===== config.mk =====
export PLATFORM = ihp-sg13g2
export DESIGN_NAME = fe_stage_queue
export DESIGN_NICKNAME = d
export VERILOG_FILES = /design/src/rtl/fe_stage_queue_pkg.sv /design/src/rtl/fe_stage_queue_ring_ptr_add.sv /design/src/rtl/fe_stage_queue.sv
export SDC_FILE = /design/constraint.sdc
export NUM_CORES = 1
export LEC_CHECK = 0
export ABC_AREA = 1
export ABC_CLOCK_PERIOD_IN_PS = 2000
export BUFFER_PORTS_ARGS = -buffer_cell sg13g2_buf_2
export CAP_MARGIN = 10
export CORE_MARGIN = 17
export CORE_UTILIZATION = 50
export CTS_BUF_LIST = sg13g2_buf_2 sg13g2_buf_4 sg13g2_buf_8
export CTS_CLUSTER_DIAMETER = 80
export DETAILED_ROUTE_END_ITERATION = 12
export PLACE_DENSITY_LB_ADDON = 0.12
export REMOVE_ABC_BUFFERS = 1
export SYNTH_ARGS = -nofsm -noshare
export SYNTH_HDL_FRONTEND = slang
export SYNTH_SLANG_ARGS = --single-unit

===== constraint.sdc =====
create_clock -name clk -period 2 [get_ports clk]
set_input_delay 0.1 -clock clk [delete_from_list [all_inputs] [get_ports clk]]
set_output_delay 0.1 -clock clk [all_outputs]
set_load 0.01 [all_outputs]

===== src/rtl/fe_stage_queue_pkg.sv =====
// Shared front-end queue defaults: entry width, depth, lane counts, count type.
package qu_common;

    localparam int QU_INSTR_WIDTH       = 32;
    localparam int QU_FE_QUEUE_DEPTH    = 12;
    localparam int QU_FE_QUEUE_WR_PORTS = 2;
    localparam int QU_FE_QUEUE_RD_PORTS = 2;
    localparam int QU_FE_QUEUE_CNT_W    = $clog2(QU_FE_QUEUE_DEPTH + 1);

    typedef logic [QU_FE_QUEUE_CNT_W-1:0] qu_fe_queue_count_t;

    // Pointer width that stays at least one bit for a single-entry ring.
    function automatic int qu_ptr_width(input int depth);
        return (depth > 1) ? $clog2(depth) : 1;
    endfunction

endpackage


===== src/rtl/fe_stage_queue_ring_ptr_add.sv =====
// Modular pointer add for a ring of DEPTH slots (any DEPTH, not only powers of two).
module ring_ptr_add
    import qu_common::*;
#(
    parameter int DEPTH   = 12,
    parameter int MAX_INC = 2,
    localparam int PW     = qu_ptr_width(DEPTH),
    localparam int IW     = $clog2(MAX_INC + 1)
) (
    input  logic [PW-1:0] ptr,
    input  logic [IW-1:0] inc,
    output logic [PW-1:0] sum
);

    // ptr < DEPTH and inc <= DEPTH, so one extra bit holds the raw sum.
    localparam int SW = PW + 1;

    logic [SW-1:0] raw;

    always_comb begin
        raw = SW'(ptr) + SW'(inc);
        if (raw >= SW'(DEPTH)) begin
            sum = PW'(raw - SW'(DEPTH));
        end else begin
            sum = PW'(raw);
        end
    end

endmodule


===== src/rtl/fe_stage_queue.sv =====
// Multi-lane front-end decoupling queue with flush and occupancy reporting.
// Define QU_FE_QUEUE_STATS_EN to add the stat_hwm / stat_stall_cycles outputs.
module fe_stage_queue
    import qu_common::*;
#(
    parameter int WIDTH    = QU_INSTR_WIDTH,
    parameter int DEPTH    = QU_FE_QUEUE_DEPTH,
    parameter int WR_PORTS = QU_FE_QUEUE_WR_PORTS,
    parameter int RD_PORTS = QU_FE_QUEUE_RD_PORTS
) (
    input  logic                          clk,
    input  logic                          rst,
    input  logic                          flush,
    input  logic [WR_PORTS-1:0]           wr_valid,
    input  logic [WR_PORTS*WIDTH-1:0]     wr_data,
    output logic                          wr_ready,
    output logic [RD_PORTS-1:0]           rd_valid,
    output logic [RD_PORTS*WIDTH-1:0]     rd_data,
    input  logic [$clog2(RD_PORTS+1)-1:0] rd_pop,
    output logic [$clog2(DEPTH+1)-1:0]    count,
    output logic                          empty,
    output logic                          full,
    output logic                          pop_err
`ifdef QU_FE_QUEUE_STATS_EN
    ,
    output logic [$clog2(DEPTH+1)-1:0]    stat_hwm,
    output logic [31:0]                   stat_stall_cycles
`endif
);

    localparam int PW  = qu_ptr_width(DEPTH);
    localparam int CW  = $clog2(DEPTH + 1);
    localparam int RPW = $clog2(RD_PORTS + 1);
    localparam int WPW = $clog2(WR_PORTS + 1);

    if (DEPTH < WR_PORTS || DEPTH < RD_PORTS) begin : g_cfg_err
        $error("fe_stage_queue: DEPTH must be >= WR_PORTS and >= RD_PORTS");
    end

    logic [WIDTH-1:0] mem [DEPTH];

    logic [PW-1:0]  head;
    logic [PW-1:0]  tail;
    logic [PW-1:0]  head_nx;
    logic [PW-1:0]  tail_nx;
    logic [PW-1:0]  wr_idx [WR_PORTS];
    logic [PW-1:0]  rd_idx [RD_PORTS];
    logic [WPW-1:0] lead_n;
    logic [WPW-1:0] push_n;
    logic [RPW-1:0] pop_n;
    logic [CW-1:0]  count_nx;
    logic           over_pop;
    logic           run;

    // Lanes beyond the first cleared wr_valid bit never enqueue.
    always_comb begin
        lead_n = '0;
        run    = 1'b1;
        for (int i = 0; i < WR_PORTS; i++) begin
            run = run & wr_valid[i];
            if (run) begin
                lead_n = WPW'(i + 1);
            end
        end
    end

    // Admission looks only at the registered count; same-cycle pops do not help.
    assign wr_ready = (CW'(DEPTH) - count) >= CW'(WR_PORTS);
    assign push_n   = wr_ready ? lead_n : '0;
    assign over_pop = CW'(rd_pop) > count;

    always_comb begin
        pop_n = over_pop ? RPW'(count) : rd_pop;
        if (pop_n > RPW'(RD_PORTS)) begin
            pop_n = RPW'(RD_PORTS);
        end
    end

    assign count_nx = count + CW'(push_n) - CW'(pop_n);

    ring_ptr_add #(.DEPTH(DEPTH), .MAX_INC(RD_PORTS)) u_head_add (
        .ptr (head),
        .inc (pop_n),
        .sum (head_nx)
    );

    ring_ptr_add #(.DEPTH(DEPTH), .MAX_INC(WR_PORTS)) u_tail_add (
        .ptr (tail),
        .inc (push_n),
        .sum (tail_nx)
    );

    for (genvar j = 0; j < WR_PORTS; j++) begin : g_wr_idx
        ring_ptr_add #(.DEPTH(DEPTH), .MAX_INC(WR_PORTS)) u_add (
            .ptr (tail),
            .inc (WPW'(j)),
            .sum (wr_idx[j])
        );
    end

    for (genvar i = 0; i < RD_PORTS; i++) begin : g_rd_idx
        ring_ptr_add #(.DEPTH(DEPTH), .MAX_INC(RD_PORTS)) u_add (
            .ptr (head),
            .inc (RPW'(i)),
            .sum (rd_idx[i])
        );
    end

    always_ff @(posedge clk or negedge rst) begin
        if (!rst) begin
            head    <= '0;
            tail    <= '0;
            count   <= '0;
            pop_err <= 1'b0;
        end else begin
            if (over_pop) begin
                pop_err <= 1'b1;
            end
            if (flush) begin
                head  <= '0;
                tail  <= '0;
                count <= '0;
            end else begin
                head  <= head_nx;
                tail  <= tail_nx;
                count <= count_nx;
            end
        end
    end

    // Storage carries no reset; lane validity is derived from count alone.
    always_ff @(posedge clk) begin
        if (!flush) begin
            for (int j = 0; j < WR_PORTS; j++) begin
                if (WPW'(j) < push_n) begin
                    mem[wr_idx[j]] <= wr_data[j*WIDTH +: WIDTH];
                end
            end
        end
    end

    always_comb begin
        rd_valid = '0;
        rd_data  = '0;
        for (int i = 0; i < RD_PORTS; i++) begin
            if (count > CW'(i)) begin
                rd_valid[i]                = 1'b1;
                rd_data[i*WIDTH +: WIDTH]  = mem[rd_idx[i]];
            end
        end
    end

    assign empty = (count == '0);
    assign full  = (count == CW'(DEPTH));

`ifdef QU_FE_QUEUE_STATS_EN
    always_ff @(posedge clk or negedge rst) begin
        if (!rst) begin
            stat_hwm          <= '0;
            stat_stall_cycles <= '0;
        end else begin
            if (!flush && count_nx > stat_hwm) begin
                stat_hwm <= count_nx;
            end
            if (wr_valid[0] && !wr_ready && stat_stall_cycles != 32'hFFFF_FFFF) begin
                stat_stall_cycles <= stat_stall_cycles + 32'd1;
            end
        end
    end
`endif

endmodule


===== ihp-sg13g2_excerpts/config.mk =====
# Some lines of ihp-sg13g2/config.mk
# The design's config.mk overrides what is set with ?=.
export DONT_USE_CELLS += \
sg13g2_lgcp_1 \
sg13g2_sighold \
sg13g2_slgcp_1 \
sg13g2_dfrbp_2
export MIN_ROUTING_LAYER    ?= Metal2
export MAX_ROUTING_LAYER    ?= Metal5

===== ihp-sg13g2_excerpts/tech.lef =====
# Some lines of ihp-sg13g2/lef/sg13g2_tech.lef
LAYER Metal2
  TYPE ROUTING ;
  DIRECTION VERTICAL ;
  PITCH 0.48 ;
  WIDTH 0.20 ;
END Metal2
LAYER Metal3
  TYPE ROUTING ;
  DIRECTION HORIZONTAL ;
  PITCH 0.42 ;
  WIDTH 0.20 ;
END Metal3
LAYER Metal4
  TYPE ROUTING ;
  DIRECTION VERTICAL ;
  PITCH 0.48 ;
  WIDTH 0.20 ;
END Metal4
LAYER Metal5
  TYPE ROUTING ;
  DIRECTION HORIZONTAL ;
  PITCH 0.42 ;
  WIDTH 0.20 ;
END Metal5
# Some lines of ihp-sg13g2/lef/sg13g2_stdcell.lef
SITE CoreSite
  CLASS CORE ;
  SIZE 0.48 BY 3.78 ;
END CoreSite

===== ihp-sg13g2_excerpts/setRC.tcl =====
# Some lines of ihp-sg13g2/setRC.tcl
# kohm/um and pF/um, for estimates until the routed wires are extracted.
set_layer_rc -layer Metal2 -resistance 2.53519E-03 -capacitance 1.69121E-04
set_layer_rc -layer Metal3 -resistance 1.54329E-03 -capacitance 1.82832E-04
set_layer_rc -layer Metal4 -resistance 6.31424E-04 -capacitance 1.66454E-04
set_layer_rc -layer Metal5 -resistance 6.84051E-04 -capacitance 8.57431E-05
set_wire_rc -signal -resistance 2.07259E-03 -capacitance 1.73072E-04
set_wire_rc -clock -resistance 2.48603E-03 -capacitance 1.44812E-04

===== ihp-sg13g2_excerpts/cells.lib =====
/* Parts of the Liberty data used for synthesis and timing (excerpt, values as in the source).
   Cells: for some kinds of gate, the type with the most total area after synthesis of run 1. It
   also covers part of the worst setup path after synthesis of run 1. Some of that path's arcs have
   their delay table, with only the index points near the path's slews and loads. Everything else is
   left out. */
/* ihp-sg13g2/lib/sg13g2_stdcell_typ_1p20V_25C.lib */
library (sg13g2_stdcell_typ_1p20V_25C) {
  delay_model : table_lookup;
  capacitive_load_unit (1,pf);
  leakage_power_unit : "1pW";
  time_unit : "1ns";
  voltage_unit : "1V";
  nom_temperature : 25;
  nom_voltage : 1.2;
  operating_conditions (sg13g2_stdcell_typ_1p20V_25C) {
    process : 1;
    temperature : 25;
    voltage : 1.2;
  }
  lu_table_template (TIMING_DELAY_7x7ds1) {
    variable_1 : input_net_transition;
    variable_2 : total_output_net_capacitance;
  }
  cell (sg13g2_a22oi_1) {
    area : 10.8486;
    cell_leakage_power : 138.865;
    pin (Y) {
      direction : "output";
      function : "!((A1*A2)+(B1*B2))";
      max_capacitance : 0.3;
    }
    pin (A1) {
      direction : "input";
      capacitance : 0.00310361;
    }
    pin (A2) {
      direction : "input";
      capacitance : 0.00309569;
    }
    pin (B1) {
      direction : "input";
      capacitance : 0.00303787;
    }
    pin (B2) {
      direction : "input";
      capacitance : 0.00301539;
    }
  }
  cell (sg13g2_and2_2) {
    area : 10.8864;
    pin (X) {
      direction : "output";
      function : "(A*B)";
      max_capacitance : 0.6;
      timing () {
        related_pin : "A";
        timing_sense : positive_unate;
        timing_type : combinational;
        cell_rise (TIMING_DELAY_7x7ds1) {
          index_1 ("0.0966, 0.174");
          index_2 ("0.001, 0.0468");
          values ( \
            "0.118442, 0.19711", \
            "0.144467, 0.225039" \
          );
        }
      }
    }
    pin (A) {
      direction : "input";
      capacitance : 0.00253864;
    }
    pin (B) {
      direction : "input";
      capacitance : 0.00255322;
    }
  }
  cell (sg13g2_buf_1) {
    area : 7.2576;
    cell_leakage_power : 110.317;
    pin (X) {
      direction : "output";
      function : "A";
      max_capacitance : 0.3;
    }
    pin (A) {
      direction : "input";
      capacitance : 0.00226339;
    }
  }
  cell (sg13g2_buf_16) {
    area : 45.36;
    pin (X) {
      direction : "output";
      function : "A";
      max_capacitance : 4.8;
      timing () {
        related_pin : "A";
        timing_sense : positive_unate;
        timing_type : combinational;
        cell_rise (TIMING_DELAY_7x7ds1) {
          index_1 ("0.0186, 0.0966");
          index_2 ("0.001, 0.3744");
          values ( \
            "0.0559696, 0.129942", \
            "0.09361, 0.168776" \
          );
        }
      }
    }
    pin (A) {
      direction : "input";
      capacitance : 0.0170499;
    }
  }
  cell (sg13g2_dfrbpq_1) {
    area : 48.9888;
    cell_leakage_power : 510.516;
    pin (Q) {
      direction : "output";
      function : "IQ";
      max_capacitance : 0.3;
    }
    pin (CLK) {
      direction : "input";
      capacitance : 0.00276968;
    }
    pin (D) {
      direction : "input";
      capacitance : 0.00141962;
    }
    pin (RESET_B) {
      direction : "input";
      capacitance : 0.00508666;
    }
    ff (IQ,IQN) {
      clear : "RESET_B'";
      clocked_on : "CLK";
      next_state : "D";
    }
  }
  cell (sg13g2_inv_1) {
    area : 5.4432;
    cell_leakage_power : 63.0032;
    pin (Y) {
      direction : "output";
      function : "!(A)";
      max_capacitance : 0.3;
    }
    pin (A) {
      direction : "input";
      capacitance : 0.00286745;
    }
  }
  cell (sg13g2_inv_2) {
    area : 7.2576;
    pin (Y) {
      direction : "output";
      function : "!(A)";
      max_capacitance : 0.6;
      timing () {
        related_pin : "A";
        timing_sense : negative_unate;
        timing_type : combinational;
        cell_fall (TIMING_DELAY_7x7ds1) {
          index_1 ("0.0186, 0.0966, 0.174");
          index_2 ("0.001, 0.0468");
          values ( \
            "0.0173028, 0.0716669", \
            "0.0342181, 0.117249", \
            "0.0429622, 0.15119" \
          );
        }
      }
    }
    pin (A) {
      direction : "input";
      capacitance : 0.00567488;
    }
  }
  cell (sg13g2_nand2_2) {
    area : 10.8864;
    pin (Y) {
      direction : "output";
      function : "!(A*B)";
      max_capacitance : 0.6;
      timing () {
        related_pin : "A";
        timing_sense : negative_unate;
        timing_type : combinational;
        cell_fall (TIMING_DELAY_7x7ds1) {
          index_1 ("0.0186, 0.0966, 0.174");
          index_2 ("0.001, 0.0468");
          values ( \
            "0.027759, 0.128487", \
            "0.0486642, 0.169885", \
            "0.0604594, 0.205843" \
          );
        }
      }
    }
    pin (A) {
      direction : "input";
      capacitance : 0.00559162;
    }
    pin (B) {
      direction : "input";
      capacitance : 0.00571313;
    }
  }
  cell (sg13g2_nor2_2) {
    area : 10.8864;
    pin (Y) {
      direction : "output";
      function : "!(A+B)";
      max_capacitance : 0.3;
      timing () {
        related_pin : "B";
        timing_sense : negative_unate;
        timing_type : combinational;
        cell_rise (TIMING_DELAY_7x7ds1) {
          index_1 ("0.0186, 0.0966, 0.174");
          index_2 ("0.001, 0.0234, 0.039");
          values ( \
            "0.0310609, 0.0993172, 0.144975", \
            "0.0515849, 0.133242, 0.179925", \
            "0.062146, 0.161613, 0.212425" \
          );
        }
      }
    }
    pin (A) {
      direction : "input";
      capacitance : 0.00580332;
    }
    pin (B) {
      direction : "input";
      capacitance : 0.00560432;
    }
  }
  cell (sg13g2_o21ai_1) {
    area : 9.072;
    cell_leakage_power : 126.64;
    pin (Y) {
      direction : "output";
      function : "!((A1+A2)*B1)";
      max_capacitance : 0.3;
    }
    pin (A1) {
      direction : "input";
      capacitance : 0.00337155;
    }
    pin (A2) {
      direction : "input";
      capacitance : 0.0033406;
    }
    pin (B1) {
      direction : "input";
      capacitance : 0.00320963;
    }
  }
  cell (sg13g2_or2_1) {
    area : 9.072;
    pin (X) {
      direction : "output";
      function : "(A+B)";
      max_capacitance : 0.3;
      timing () {
        related_pin : "B";
        timing_sense : positive_unate;
        timing_type : combinational;
        cell_rise (TIMING_DELAY_7x7ds1) {
          index_1 ("0.0186, 0.0966");
          index_2 ("0.001, 0.0234");
          values ( \
            "0.0521907, 0.117816", \
            "0.0863646, 0.152687" \
          );
        }
      }
    }
    pin (A) {
      direction : "input";
      capacitance : 0.00246875;
    }
    pin (B) {
      direction : "input";
      capacitance : 0.00229712;
    }
  }
}

Cells and area after synthesis of run 1, for the excerpt's cell types

Instances and area:

| cell                          | count | area (sq um) |
|---|---|---|
| dfrbpq_1                      | 397   | 19448.6 |
| a22oi_1                       | 561   | 6086.1 |
| o21ai_1                       | 414   | 3755.8 |
| inv_1                         | 407   | 2215.4 |
| buf_1                         | 163   | 1183.0 |
| buf_16                        | 12    | 544.3 |
| nand2_2                       | 20    | 217.7 |
| nor2_2                        | 12    | 130.6 |
| inv_2                         | 14    | 101.6 |
| and2_2                        | 1     | 10.9 |
| or2_1                         | 1     | 9.1 |
| types not in the excerpt (23) | 937   | 9306.1 |
| all cells                     | 2939  | 43009.1 |

Worst setup path after synthesis of run 1, arc by arc

OpenSTA, ideal clock, no wires.

Kind: register to register
Clock arrival at the launching flip-flop: 0.0000 ns

Arcs:

| cell     | timing arc | edge in and out | slew at the input (ns) | output load (pF) | arc delay (ns) | arrival at the output (ns) |
|---|---|---|---|---|---|---|
| dfrbpq_1 | CLK->Q     | rise->rise      | 0.0000                 | 0.0187           | 0.1988         | 0.1988 |
| buf_8    | A->X       | rise->rise      | 0.0851                 | 0.0230           | 0.0968         | 0.2957 |
| inv_2    | A->Y       | rise->fall      | 0.0280                 | 0.0028           | 0.0217         | 0.3174 |
| nand2_1  | A->Y       | fall->rise      | 0.0126                 | 0.0030           | 0.0267         | 0.3440 |
| nor2_1   | B->Y       | rise->fall      | 0.0381                 | 0.0058           | 0.0398         | 0.3838 |
| nor2_2   | A->Y       | fall->rise      | 0.0329                 | 0.0213           | 0.1054         | 0.4892 |
| and2_2   | A->X       | rise->rise      | 0.1064                 | 0.0090           | 0.1355         | 0.6246 |
| nand2_2  | A->Y       | rise->fall      | 0.0399                 | 0.0245           | 0.0880         | 0.7127 |
| nor3_2   | C->Y       | fall->rise      | 0.0875                 | 0.0170           | 0.1413         | 0.8540 |
| nand2_2  | A->Y       | rise->fall      | 0.1486                 | 0.0165           | 0.1031         | 0.9571 |
| nor2_2   | B->Y       | fall->rise      | 0.0808                 | 0.0087           | 0.0746         | 1.0317 |
| buf_8    | A->X       | rise->rise      | 0.0639                 | 0.0201           | 0.0854         | 1.1171 |
| or2_1    | B->X       | rise->rise      | 0.0256                 | 0.0087           | 0.0779         | 1.1950 |
| buf_8    | A->X       | rise->rise      | 0.0462                 | 0.0591           | 0.0921         | 1.2871 |
| buf_16   | A->X       | rise->rise      | 0.0435                 | 0.0353           | 0.0748         | 1.3619 |
| o21ai_1  | A2->Y      | rise->fall      | 0.0239                 | 0.0014           | 0.0427         | 1.4046 |

Arrival: 1.4046 ns
Required time: 1.8776 ns
Setup slack: 0.4730 ns

==> key figures, run 1 <==
CTS
  – Cts bufs inserted: 60
  – Worst-path clk slew: roughly 40 ps
  – Worst-Skew Late Latency: 340 ps
  – Clock tree buffer depth: 3
  – CTS tree: built
  – H-Tree Depth: 3
  – Clock sinks: 397
  – Root buf cell: buf_8

Drt
  – Drt initial violations: roughly 2400
  – Drt total wl: 135 mm
  – Drt wl/cell: 35.9 um
  – Vias: 25900
  – Via/cell ratio: roughly 6.9
  – Post-route ant nets: 0
  – DR DRC count: 0
  – TritonRoute pass-1 iters: 5

Placement
  – I/O Buffers: 144
  – Hpwl dp: 101 mm
  – Placed cell count: 3615
  – Placer Congestion: roughly 0.52
  – Placement Cell Area: 47300 sq um

GRT
  – Global route total overflow: 0
  – Initial antenna violation count: 0
  – GRT Util Overall: between 10% and 20%
  – First-pass GRT wire length: 196 mm
  – Number of global-route vias before repair: 24800
  – Pin count of the biggest net entering global routing: 9

Finish
  – Area growth from synthesis to layout: 18.0%
  – Most common cell after layout, fill and taps aside: a22oi_1
  – Ant. Diodes: 0
  – Number of nets in the layout: 3832
  – Share of cells above drive strength 1: 14.1%
  – Fillers: 4686
  – Final Non-Filler Cells: 3769
  – Post-Layout Inst Area: a little over 50000 sq um
  – Commonest cells after routing, fill and taps aside: a22oi_1, o21ai_1, inv_1, dfrbpq_1, tiehi

Timing
  – Fin. Hold Viols: 0
  – Max-fanout violation count: 0
  – Final Setup Violations: 0
  – Worst rel slew slack: around 84%
  – RSZ-0062 raised after global routing: true
  – Tcrit/Tclk final: ~96%
  – Fmax achieved: around 520 MHz
  – Final Skew: between 7 and 8 ps
  – Fin. max-slew vios: 0
  – Least-Margin Pin Slew: about 400 ps
  – Post-route minimum period: 1920 ps

Synthesis
  – #FFs+latches synth: 397
  – Post-synthesis simple-gate area fraction: 9.38%
  – Netlist cell types: 34
  – Largest family of logic cells by synthesized area: compound AO/OA/AOI/OAI gates
  – Syn Std Cell Area: 43000 sq um
  – Syn Area/Cell: approximately 15 sq um
  – Synth warn: 1
  – Post-synthesis xor/xnor area fraction: 0.0337%
  – Compound-Gate Fraction of Synth Area: 30.8%
  – Seq/Total Area, Yosys: ~45%
  – Mux cell area share after synthesis: 0%
  – Post-Synthesis Cells: between 2000 and 3000

Critical path
  – Critical Path End Type: flop
  – Critical Path Max Stage Delay: 390 ps
  – Most common cell on crit path: nand2_2
  – CP max stage cell: dlygate4sd3_1
  – Crit path kind: reg2reg
  – CP Max Fanout: 8
  – CP Launch Type: flop
  – Arrival @ worst endpoint: 2140 ps
  – Required time worst endpoint: 2210 ps
  – CP cell instances: inv_4 > nand2_2 > nor2_2 > nor2_2 > and2_2 > nand2_2 > nor3_2 > nand2_2 > o21ai_1 > buf_8 > o21ai_1 > dlygate4sd3_1

Min path
  – Min-delay worst type: in2reg

Die
  – Initial Util: about half
  – DIE HEIGHT: 327 um
  – Core ar.: approximately 85000 sq um
  – Die width: approximately 330 um
  – N_taps: 0
  – I/O pin cnt: 145
  – Core Rows: between 70 and 80
  – Die Area: 107000 sq um

Power
  – Power Dens Cells: 600 nW/um^2
  – Leak pwr: 2.43 uW
  – Worst ir drop on vdd: around 15 mV

Run status
  – Status: finished, final reports clean

Job
  – Max-Cap Viols: 0
-- what timing repair did --
action | CTS | global route
setup buffers | 6 | 17
pin swaps | 8 | 18
endpoints found under the hold margin | 119 | 1
setup endpoints to repair | 73 | 132
resized for setup | 83 | 103
hold buffers | 61 | 1
-- worst max-delay path: cells and delay by family (launching register included) --
family                 cells  cell delay [ps]
AO/OA/AOI/OAI              2              280
buffers and inverters      3              610
flip-flops                 1              220
AND/OR/NAND/NOR            7              710
-- area by class of cell --
cell class              instances  area, sq um  share of cell area [%]
inverters                     426         2410                    4.75
tie cells                     384         2790                    5.49
clock inverters                 4         29.0                  0.0572
clock buffers                  66         1560                    3.06
multi-input cells            1788        17400                    34.2
repair buffers                704         7150                    14.1
flip-flops and latches        397        19500                    38.3
-- worst paths after layout --
path | slack (ps) | endpoint | depth (start not counted) | start
max in group asynchronous | 1300 | tail[3] | 3 | rst
setup / recovery | 80 | mem[11][1] | 12 | count[1]
min in group asynchronous | 380 | pop_err | 2 | rst
hold / removal | 40 | mem[10][20] | 3 | wr_data[20]
hold reg to reg | 290 | pop_err | 1 | pop_err
setup reg to reg | 80 | mem[11][1] | 12 | count[1]
-- sequential cells by signal, summed over array words and instances, names as in the netlist --
| signal | flops |
|---|---|
| count | 4 |
| head | 4 |
| mem | 384 |
| pop_err | 1 |
| tail | 4 |
-- layer usage --
metal,up-vias,track usage (%),wire length (um)
Metal5,-,0.331,1020
Metal4,79,1.44,12600
Metal3,1730,27.0,62600
Metal2,12100,36.4,59000
Metal1,12000,-,-
-- synth_stat cells --
cell type	number	area share [%]
nand4_1	18	0.46
buf_4	34	1.1
buf_2	78	1.6
and4_1	1	0.034
nand2_1	146	2.5
and2_1	13	0.27
nor4_1	10	0.25
a21o_1	14	0.41
dfrbpq_1	397	45
and2_2	1	0.025
a22oi_1	561	14
inv_4	2	0.051
tiehi	1	0.017
nor3_2	4	0.15
buf_1	163	2.8
nand3_1	46	0.97
buf_16	12	1.3
buf_8	40	2.2
o21ai_1	414	8.7
or2_1	1	0.021
a21oi_1	238	5.0
nor2_2	12	0.30
and3_1	2	0.059
nand2b_1	3	0.063
nor3_1	42	0.89
a21oi_2	1	0.034
inv_8	3	0.13
nand2_2	20	0.51
inv_1	407	5.2
xnor2_1	1	0.034
nor2b_1	19	0.40
inv_2	14	0.24
a221oi_1	72	2.4
nor2_1	149	2.5
-- cells by family (layout without fill, tap and decap cells) --
family	after synthesis	after routing
buffers and inverters	753	1200
xor gates and xnor gates	1	1
DFF	397	397
AOI/OAI and AO/OA	1300	1300
and+or+nand+nor	487	487
other	1	384
-- power breakdown --
| group | switching, uW | internal [uW] |
|---|---|---|
| clock | 2160 | 2440 |
| combinational | 6440 | 4330 |
| sequential | 1380 | 13700 |
| total | 9980 | 20500 |
-- metrics by stage --
step | hold WS [ps] | power [uW] | util [%] | setup slack, ps | TNS [ps]
after floorplan | 153 | 20500 | - | -3210 | -268260
after global placement | 247 | 24900 | 55.6 | -120 | -403
after detailed placement | 247 | 25100 | 55.6 | -144 | -523
after CTS | 1.83 | 29900 | 59.0 | 0.162 | 0
after global routing | 10.8 | 31800 | 59.6 | -16.1 | -88.9
final | 41.9 | 30500 | 59.6 | 77.1 | 0
Note: power is estimated with default switching activity, not from simulation.
==> run 2, diff against run 1 <==
--- a/config.mk
+++ b/config.mk
@@ -18,4 +18,5 @@
 export REMOVE_ABC_BUFFERS = 1
 export SYNTH_ARGS = -nofsm -noshare
 export SYNTH_HDL_FRONTEND = slang
+export SYNTH_HIERARCHICAL = 1
 export SYNTH_SLANG_ARGS = --single-unit
==> run 2 against run 1 <==
The run now ends with negative setup slack unresolved; critical path depth grew 5; cell area rose by 24%; hold slack worse by 7.9 ps; total power increased by 37%; die area rose by 15%; register-to-register slack hardly changed; flip-flop and latch count stayed put; count of clock-buffer cells in the layout increased by 1; clock power grew 4%; combinational power up 97%; non-clock buffer count increased by 217; critical path type is now reg2out; critical endpoint is now rd_data[61]; largest cell class is now multi-input gates; largest power group is now combinational logic.
==> key figures, run 2 <==
Run status
  – Status: complete, but fails checks (was finished, final reports clean)
  – Failing checks: negative setup slack

Placement
  – Placed cell count: 4687 (was 3615)
  – Placer Congestion: 0.526 (was 0.522)
  – Hpwl dp: 120 mm (was 101 mm)
  – I/O Buffers: 144 (unchanged)
  – Pre-CTS WS: -177 ps (was -144 ps)

CTS
  – Root buf cell: buf_8 (unchanged)
  – H-Tree Depth: 3 (unchanged)
  – Clock sinks: 397 (unchanged)
  – Worst-Skew Late Latency: 350 ps (was 340 ps)
  – Worst-path clk slew: 40 ps (about the same)
  – CTS tree: built (unchanged)
  – Cts bufs inserted: 62 (was 60)
  – Clock tree buffer depth: 3 (unchanged)

Critical path
  – Worst r2r src: count[1] (unchanged)
  – Buffers and inverters on the worst path: 7 (was 3)
  – Kind of cell adding the most delay to the critical path: buffers and inverters (was simple AND/OR/NAND/NOR gates)
  – Reg2Reg Depth: 15 (was 12)
  – Critical Path Max Stage Delay: 190 ps (was 390 ps)
  – Critical Path End Type: primary output (was flop)
  – Reg-to-reg setup timing slack: 80 ps (about the same)
  – Crit path kind: reg2out (was reg2reg)
  – Required time worst endpoint: 1900 ps (was 2210 ps)
  – CP Max Fanout: 6 (was 8)
  – CP Launch Type: flop (unchanged)
  – Arrival @ worst endpoint: 2030 ps (was 2140 ps)
  – Reg-to-Reg End: mem[3][9] (was mem[11][1])
  – CP cell instances: nand2_2 > o21ai_1 > nand3_1 > nand2_2 > nor2b_2 > buf_8 > buf_2 > buf_8 > buf_8 > buf_16 > buf_16 > o21ai_1 > a21oi_1 > o21ai_1 > nand3_1 > and3_1 > buf_2 (was inv_4 > nand2_2 > nor2_2 > nor2_2 > and2_2 > nand2_2 > nor3_2 > nand2_2 > o21ai_1 > buf_8 > o21ai_1 > dlygate4sd3_1)
  – CP max stage cell: dfrbpq_2 (was dlygate4sd3_1)

Finish
  – Ant. Diodes: 0 (unchanged)
  – Share of cells above drive strength 1: 16.4% (was 14.1%)
  – Most common cell after layout, fill and taps aside: a21oi_1 (was a22oi_1)
  – Number of nets in the layout: 4949 (was 3832)
  – Final Non-Filler Cells: 4892 (was 3769)
  – Max reg flops: 384 (unchanged)
  – Fillers: 5368 (was 4686)
  – Commonest cells after routing, fill and taps aside: a21oi_1, nand2_1, o21ai_1, inv_1, dfrbpq_1 (was a22oi_1, o21ai_1, inv_1, dfrbpq_1, tiehi)
  – Area growth from synthesis to layout: 25.2% (was 18.0%)

Synthesis
  – Largest cells by area after synthesis: dfrbpq_1, a21oi_1, nand2_1, o21ai_1, nand3_1 (was dfrbpq_1, a22oi_1, o21ai_1, inv_1, a21oi_1)
  – Post-Synthesis Cells: 3913 (was 2939)
  – Synth warn: 9 (was 1)
  – Commonest cells post-synth: a21oi_1, nand2_1, o21ai_1 (was a22oi_1, o21ai_1, inv_1)
  – Top_reg_cell synth: dfrbpq_1 (unchanged)
  – Post-synth top area share: 38.6% (was 45.2%)
  – Syn Area/Cell: 12.9 sq um (was 14.6 sq um)
  – Netlist cell types: 33 (was 34)
  – Count leader, synth: a21oi_1 (was a22oi_1)
  – Seq/Total Area, Yosys: 38.6% (was 45.2%)
  – Synth area leader: dfrbpq_1 (unchanged)
  – #FFs+latches synth: 397 (unchanged)
  – Syn Std Cell Area: 50400 sq um (was 43000 sq um)

Min path
  – Worst Hold Launch: wr_data[18] (was wr_data[20])
  – Hold path cells: 3 (unchanged)
  – Min-delay worst type: in2reg (unchanged)
  – Worst Hold Endpoint: mem[5][18] (was mem[10][20])

Drt
  – WL Metal4: 12.7 mm (was 12.6 mm)
  – Vias: 30800 (was 25900)
  – Wl on Metal2: 69.0 mm (was 59.0 mm)
  – TritonRoute pass-1 iters: 5 (unchanged)
  – Post-route ant nets: 0 (unchanged)
  – Via/cell ratio: 6.30 (was 6.88)
  – Drt initial violations: 2739 (was 2427)
  – Drt total wl: 157 mm (was 135 mm)
  – DR DRC count: 0 (unchanged)
  – Routed length on Metal3: 74.8 mm (was 62.6 mm)
  – Drt wl/cell: 32.1 um (was 35.9 um)

Timing
  – Worst hold slack: 34.1 ps (was 41.9 ps)
  – Fin. max-slew vios: 0 (unchanged)
  – RSZ-0062 raised after global routing: true (unchanged)
  – Final worst slack: -128 ps (was 77.1 ps)
  – Max-fanout violation count: 0 (unchanged)
  – Fin. Hold Viols: 0 (unchanged)
  – Tcrit/Tclk final: 106% (was 96.1%)
  – Post-route minimum period: 2130 ps (was 1920 ps)
  – Final Skew: 9.88 ps (was 7.41 ps)
  – Least-Margin Pin Slew: 485 ps (was 389 ps)
  – Fmax achieved: 470 MHz (was 520 MHz)
  – Worst rel slew slack: 80.6% (was 84.5%)
  – Final Setup Violations: 32 (was 0)

Power
  – Total chip power: 41900 uW (was 30500 uW)
  – Power Dens Cells: 663 nW/um^2 (was 600 nW/um^2)
  – Worst ir drop on vdd: 25.0 mV (was 14.6 mV)
  – Leak pwr: 2.69 uW (was 2.43 uW)

Die
  – I/O pin cnt: 145 (unchanged)
  – Die width: 352 um (was 327 um)
  – Core ar.: 99500 sq um (was 85200 sq um)
  – Die Area: 124000 sq um (was 107000 sq um)
  – Core Rows: 83 (was 77)
  – N_taps: 0 (unchanged)
  – DIE HEIGHT: 352 um (was 327 um)
  – Initial Util: 50.7% (was 50.5%)

GRT
  – First-pass GRT wire length: 225 mm (was 196 mm)
  – Number of global-route vias before repair: 29100 (was 24800)
  – GRT Util Overall: 16.1% (was 16.0%)
  – Global route total overflow: 0 (unchanged)
  – Initial antenna violation count: 0 (unchanged)
  – Pin count of the biggest net entering global routing: 9 (unchanged)

Job
  – Max-Cap Viols: 0 (unchanged)
## run 2: cell count changes in the layout (fill, tap and decap cells not counted), sizes merged, moves of 28 or more
cell / previous run / this run
nor2: 161 / 86
inv: 430 / 470
nand2: 166 / 621
buf: 708 / 923
a221oi: 72 / 44
nor3: 46 / 262
nand3: 46 / 336
a21oi: 239 / 621
o21ai: 414 / 480
a22oi: 561 / 118
## run 2: logic make-up (layout without fill, tap and decap cells)
family,after synthesis,count (layout),share of synthesized area (%)
AND/OR/NAND/NOR,1360,1360,22.5
other,2,400,0.0288
flip-flops,397,397,38.6
AO/OA/AOI/OAI,1264,1264,23.7
XOR/XNOR,13,13,0.374
buffers and inverters,877,1458,14.9
## run 2: worst reg2reg max path: stages, from the launching register on
cell and delay, ps:
dfrbpq_1 220, inv_2 70, nand2_2 50, nor2_2 40, nor2_2 110, nand3_1 140, buf_2 140, buf_1 120
nand3b_1 140, inv_1 70, nand2_1 120, buf_1 130, buf_2 160, nor3_1 150, a21oi_1 60, o21ai_1 60
## run 2: worst max path at each step
stage	endpoint	start	cells after the start
after global placement	mem[4][27]	count[2]	15
after floorplan	rd_data[35]	head[0]	7
after CTS	rd_data[36]	head[0]	15
final	rd_data[61]	head[0]	17
after detailed placement	mem[4][12]	count[2]	15
after global routing	rd_data[61]	head[0]	17
## run 2: area by class of cell
cell class | instances | area (sq um) | share of cell area, %
multi-input cells | 2637 | 23700 | 37.6
repair buffers | 921 | 12900 | 20.4
clock buffers | 67 | 1580 | 2.50
flip-flops and latches | 397 | 19500 | 30.8
clock inverters | 11 | 74.4 | 0.118
inverters | 459 | 2550 | 4.05
tie cells | 400 | 2900 | 4.60
## run 2: through the flow
step	util, %	cell area [sq um]	TNS [ps]
after floorplan	-	48300	-403630
after CTS	61.5	61200	-4000
final	63.4	63100	-2290
after global placement	57.1	56800	-2260
after detailed placement	57.1	56900	-3420
after global routing	63.4	63100	-11620
## run 2: metal layers
metal   vias up  part of all wire, %  global-route usage (%)
Metal5        -                 0.41                  0.0416
Metal4       80                  8.1                   0.669
Metal3     1603                   48                    28.3
Metal2    14100                   44                    36.0
Metal1    15000                    -                       -
## run 2: report_power, final
part	total [uW]	internal (uW)	switching, uW
combinational	21300	9930	11400
sequential	15800	14300	1420
clock	4790	2490	2300
total	41900	26800	15100
## run 2: repair_timing
item,in CTS,in global routing
setup buffers,24,41
endpoints found under the hold margin,167,3
setup endpoints to repair,171,272
pin swaps,103,146
hold buffers,63,2
resized for setup,190,241
==> run 3, diff against run 2 <==
--- a/config.mk
+++ b/config.mk
@@ -5,7 +5,6 @@
 export SDC_FILE = /design/constraint.sdc
 export NUM_CORES = 1
 export LEC_CHECK = 0
-export ABC_AREA = 1
 export ABC_CLOCK_PERIOD_IN_PS = 2000
 export BUFFER_PORTS_ARGS = -buffer_cell sg13g2_buf_2
 export CAP_MARGIN = 10
==> run 3 against run 2 <==
The flow still finishes with violations (negative setup slack); core utilization fell by 4.7 points; critical path type unchanged; count of clock-buffer cells in the layout fell by 1; cell area is 9.6% lower; non-clock buffer count shrank 299; flip-flop and latch count unchanged; largest cell class unchanged; critical endpoint is now rd_data[53].
==> key figures, run 3 <==
Timing
  – Final Setup Violations: 28 (was 32)
  – Final Skew: 7.75 ps (was 9.88 ps)
  – RSZ-0062 raised after global routing: true (unchanged)
  – Post-route minimum period: 2070 ps (was 2130 ps)
  – Worst rel slew slack: 82.3% (was 80.6%)
  – Fmax achieved: 483 MHz (was 470 MHz)
  – Final worst slack: -70.0 ps (was -128 ps)
  – Least-Margin Pin Slew: 444 ps (was 485 ps)
  – Max-fanout violation count: 0 (unchanged)
  – Fin. Hold Viols: 0 (unchanged)
  – Fin. max-slew vios: 0 (unchanged)
  – Post-route setup TNS: -966 ps (was -2290 ps)
  – Tcrit/Tclk final: 104% (was 106%)

Finish
  – Number of nets in the layout: 3354 (was 4949)
  – Share of cells above drive strength 1: 14.0% (was 16.4%)
  – Area growth from synthesis to layout: 15.9% (was 25.2%)
  – Final Non-Filler Cells: 3291 (was 4892)
  – Ant. Diodes: 0 (unchanged)
  – Commonest cells after routing, fill and taps aside: mux2_1, a21oi_1, dfrbpq_1, tiehi, and2_1 (was a21oi_1, nand2_1, o21ai_1, inv_1, dfrbpq_1)
  – Fillers: 5054 (was 5368)
  – Max reg flops: 384 (unchanged)
  – Most common cell after layout, fill and taps aside: mux2_1 (was a21oi_1)

Drt
  – Drt initial violations: 1268 (was 2739)
  – Via/cell ratio: 6.37 (was 6.30)
  – Drt wl/cell: 36.7 um (was 32.1 um)
  – Post-route ant nets: 0 (unchanged)
  – Drt total wl: 121 mm (was 157 mm)
  – Vias: 21000 (was 30800)
  – DR DRC count: 0 (unchanged)
  – TritonRoute pass-1 iters: 5 (unchanged)

Critical path
  – CP Launch Type: flop (unchanged)
  – Crit path kind: reg2out (unchanged)
  – CP cell instances: and3_1 > o21ai_1 > xor2_1 > a21o_2 > buf_8 > buf_8 > buf_16 > buf_16 > mux4_1 > mux4_1 > and2_1 > buf_2 (was nand2_2 > o21ai_1 > nand3_1 > nand2_2 > nor2b_2 > buf_8 > buf_2 > buf_8 > buf_8 > buf_16 > buf_16 > o21ai_1 > a21oi_1 > o21ai_1 > nand3_1 > and3_1 > buf_2)
  – CP max stage cell: mux4_1 (was dfrbpq_2)
  – Buffers and inverters on the worst path: 5 (was 7)
  – Reg-to-Reg End: mem[2][19] (was mem[3][9])
  – Arrival @ worst endpoint: 1970 ps (was 2030 ps)
  – Kind of cell adding the most delay to the critical path: multiplexers (was buffers and inverters)
  – Worst r2r src: tail[1] (was count[1])
  – Reg-to-reg setup timing slack: 150 ps (was 80 ps)
  – CP Max Fanout: 6 (unchanged)
  – Critical Path Max Stage Delay: 220 ps (was 190 ps)
  – Critical Path End Type: primary output (unchanged)
  – Required time worst endpoint: 1900 ps (about the same)
  – Reg2Reg Depth: 9 (was 15)
  – Crit. Startpoint: head[0] (unchanged)

Min path
  – Worst Hold Endpoint: mem[1][12] (was mem[5][18])
  – Min-delay worst type: in2reg (unchanged)
  – Hold path cells: 4 (was 3)
  – Worst Hold Launch: wr_data[12] (was wr_data[18])

CTS
  – Clock tree buffer depth: 3 (unchanged)
  – CTS tree: built (unchanged)
  – Cts bufs inserted: 61 (was 62)
  – Clock sinks: 397 (unchanged)
  – H-Tree Depth: 3 (unchanged)
  – Root buf cell: buf_8 (unchanged)
  – Worst-path clk slew: 40 ps (about the same)
  – Worst-Skew Late Latency: 330 ps (was 350 ps)

Synthesis
  – Post-synthesis simple-gate area fraction: 11.0% (was 22.5%)
  – Syn Std Cell Area: 49300 sq um (was 50400 sq um)
  – Syn Area/Cell: 19.8 sq um (was 12.9 sq um)
  – Count leader, synth: mux2_1 (was a21oi_1)
  – Synth area leader: dfrbpq_1 (unchanged)
  – Post-Synthesis Cells: 2492 (was 3913)
  – #FFs+latches synth: 397 (unchanged)
  – Seq/Total Area, Yosys: 39.5% (was 38.6%)
  – Post-synth top area share: 39.5% (was 38.6%)
  – Compound-Gate Fraction of Synth Area: 9.06% (was 23.7%)
  – Post-synthesis xor/xnor area fraction: 0.854% (was 0.374%)
  – Commonest cells post-synth: mux2_1, a21oi_1, dfrbpq_1 (was a21oi_1, nand2_1, o21ai_1)
  – Mux cell area share after synthesis: 31.4% (was 0%)
  – Synth warn: 9 (unchanged)
  – Netlist cell types: 38 (was 33)
  – Largest family of logic cells by synthesized area: multiplexers (was compound AO/OA/AOI/OAI gates)
  – Top_reg_cell synth: dfrbpq_1 (unchanged)
  – Largest cells by area after synthesis: dfrbpq_1, mux2_1, mux4_1, a21oi_1, and2_1 (was dfrbpq_1, a21oi_1, nand2_1, o21ai_1, nand3_1)

Placement
  – Placed cell count: 3160 (was 4687)
  – Placer Congestion: 0.485 (was 0.526)
  – Pre-CTS WS: -47.8 ps (was -177 ps)
  – Hpwl dp: 93.5 mm (was 120 mm)
  – I/O Buffers: 144 (unchanged)

Power
  – Int Power: 25600 uW (was 26800 uW)
  – Worst ir drop on vdd: 12.3 mV (was 25.0 mV)
  – Seq pwr share: 46.1% (was 37.6%)
  – Clk network pwr share: 13.4% (was 11.4%)
  – Sw Share: 26.3% (was 36.1%)
  – Logic pwr share: 40.5% (was 50.9%)
  – Net Sw Power: 9140 uW (was 15100 uW)
  – Leak pwr: 2.88 uW (was 2.69 uW)
  – Power Dens Cells: 609 nW/um^2 (was 663 nW/um^2)

GRT
  – GRT Util Overall: 12.7% (was 16.1%)
  – First-pass GRT wire length: 176 mm (was 225 mm)
  – Pin count of the biggest net entering global routing: 9 (unchanged)
  – Number of global-route vias before repair: 21400 (was 29100)
  – Initial antenna violation count: 0 (unchanged)
  – Global route total overflow: 0 (unchanged)

Die
  – Core ar.: 97200 sq um (was 99500 sq um)
  – DIE HEIGHT: 348 um (was 352 um)
  – N_taps: 0 (unchanged)
  – Die Area: 121000 sq um (was 124000 sq um)
  – Core Rows: 82 (was 83)
  – Die width: 348 um (was 352 um)
  – Initial Util: 50.7% (about the same)
  – I/O pin cnt: 145 (unchanged)

Job
  – Max-Cap Viols: 0 (unchanged)

Run status
  – Status: complete, but fails checks (unchanged)
  – Failing checks: negative setup slack (unchanged)
[run 3: through the flow]
step | util (%) | hold WS [ps] | cell area (sq um) | power [uW]
finish | 58.8 | 53.6 | 57100 | 34800
global route | 58.8 | 1.79 | 57100 | 36100
global placement | 55.1 | 275 | 53600 | 28800
detailed placement | 55.1 | 280 | 53600 | 29100
CTS | 58.1 | 8.78 | 56400 | 34300
floorplan | - | 153 | 48200 | 27100
[run 3: routing by layer]
metal	GRT usage (%)	wire, um
Metal2	31.7	64100
Metal3	19.7	52400
Metal5	0	26
Metal4	0.657	4360
[run 3: worst max-delay path by stage]
stage,end,cells past startpoint
2_1_floorplan,rd_data[0],4
3_3_place_gp,mem[3][14],11
3_5_place_dp,mem[3][14],11
4_1_cts,rd_data[50],10
5_1_grt,rd_data[50],10
6_report,rd_data[53],12
[run 3: power by group through the flow]
stage | clock [uW] | sequential (uW) | combinational, uW
floorplan | 0 | 15500 | 11700
global placement | 0 | 16000 | 12800
detailed placement | 0 | 16100 | 13000
CTS | 4670 | 16000 | 13600
global route | 4970 | 16200 | 14900
finish | 4670 | 16000 | 14100
[run 3: kinds of logic after synthesis]
family | count (synthesis)
AND/OR/NAND/NOR | 626
multiplexers | 642
buffers and inverters | 311
other | 2
flip-flops | 397
XOR/XNOR | 29
AO/OA/AOI/OAI | 485
[run 3: area by class of cell]
| type | instances | area [sq um] | area share (%) |
|---|---|---|---|
| clock buffers | 66 | 1560 | 2.73 |
| clock inverters | 5 | 54.4 | 0.0954 |
| inverters | 11 | 68.9 | 0.121 |
| multi-input cells | 1782 | 25800 | 45.3 |
| flip-flops and latches | 397 | 19500 | 34.1 |
| tie cells | 408 | 2960 | 5.19 |
| repair buffers | 622 | 7150 | 12.5 |
[run 3: timing repair]
item / 4_1_cts / 5_1_grt
hold buffers: 33 / 0
setup buffers: 16 / 12
setup endpoints to repair: 70 / 342
hold endpoints to repair: 135 / 0
pin swaps: 4 / 5
gates resized for setup: 64 / 72
[run 3: tightest hold or removal path, stage by stage]
cell,delay (ps)
buf_2,80
and2_1,70
a21oi_1,50
a21oi_1,60
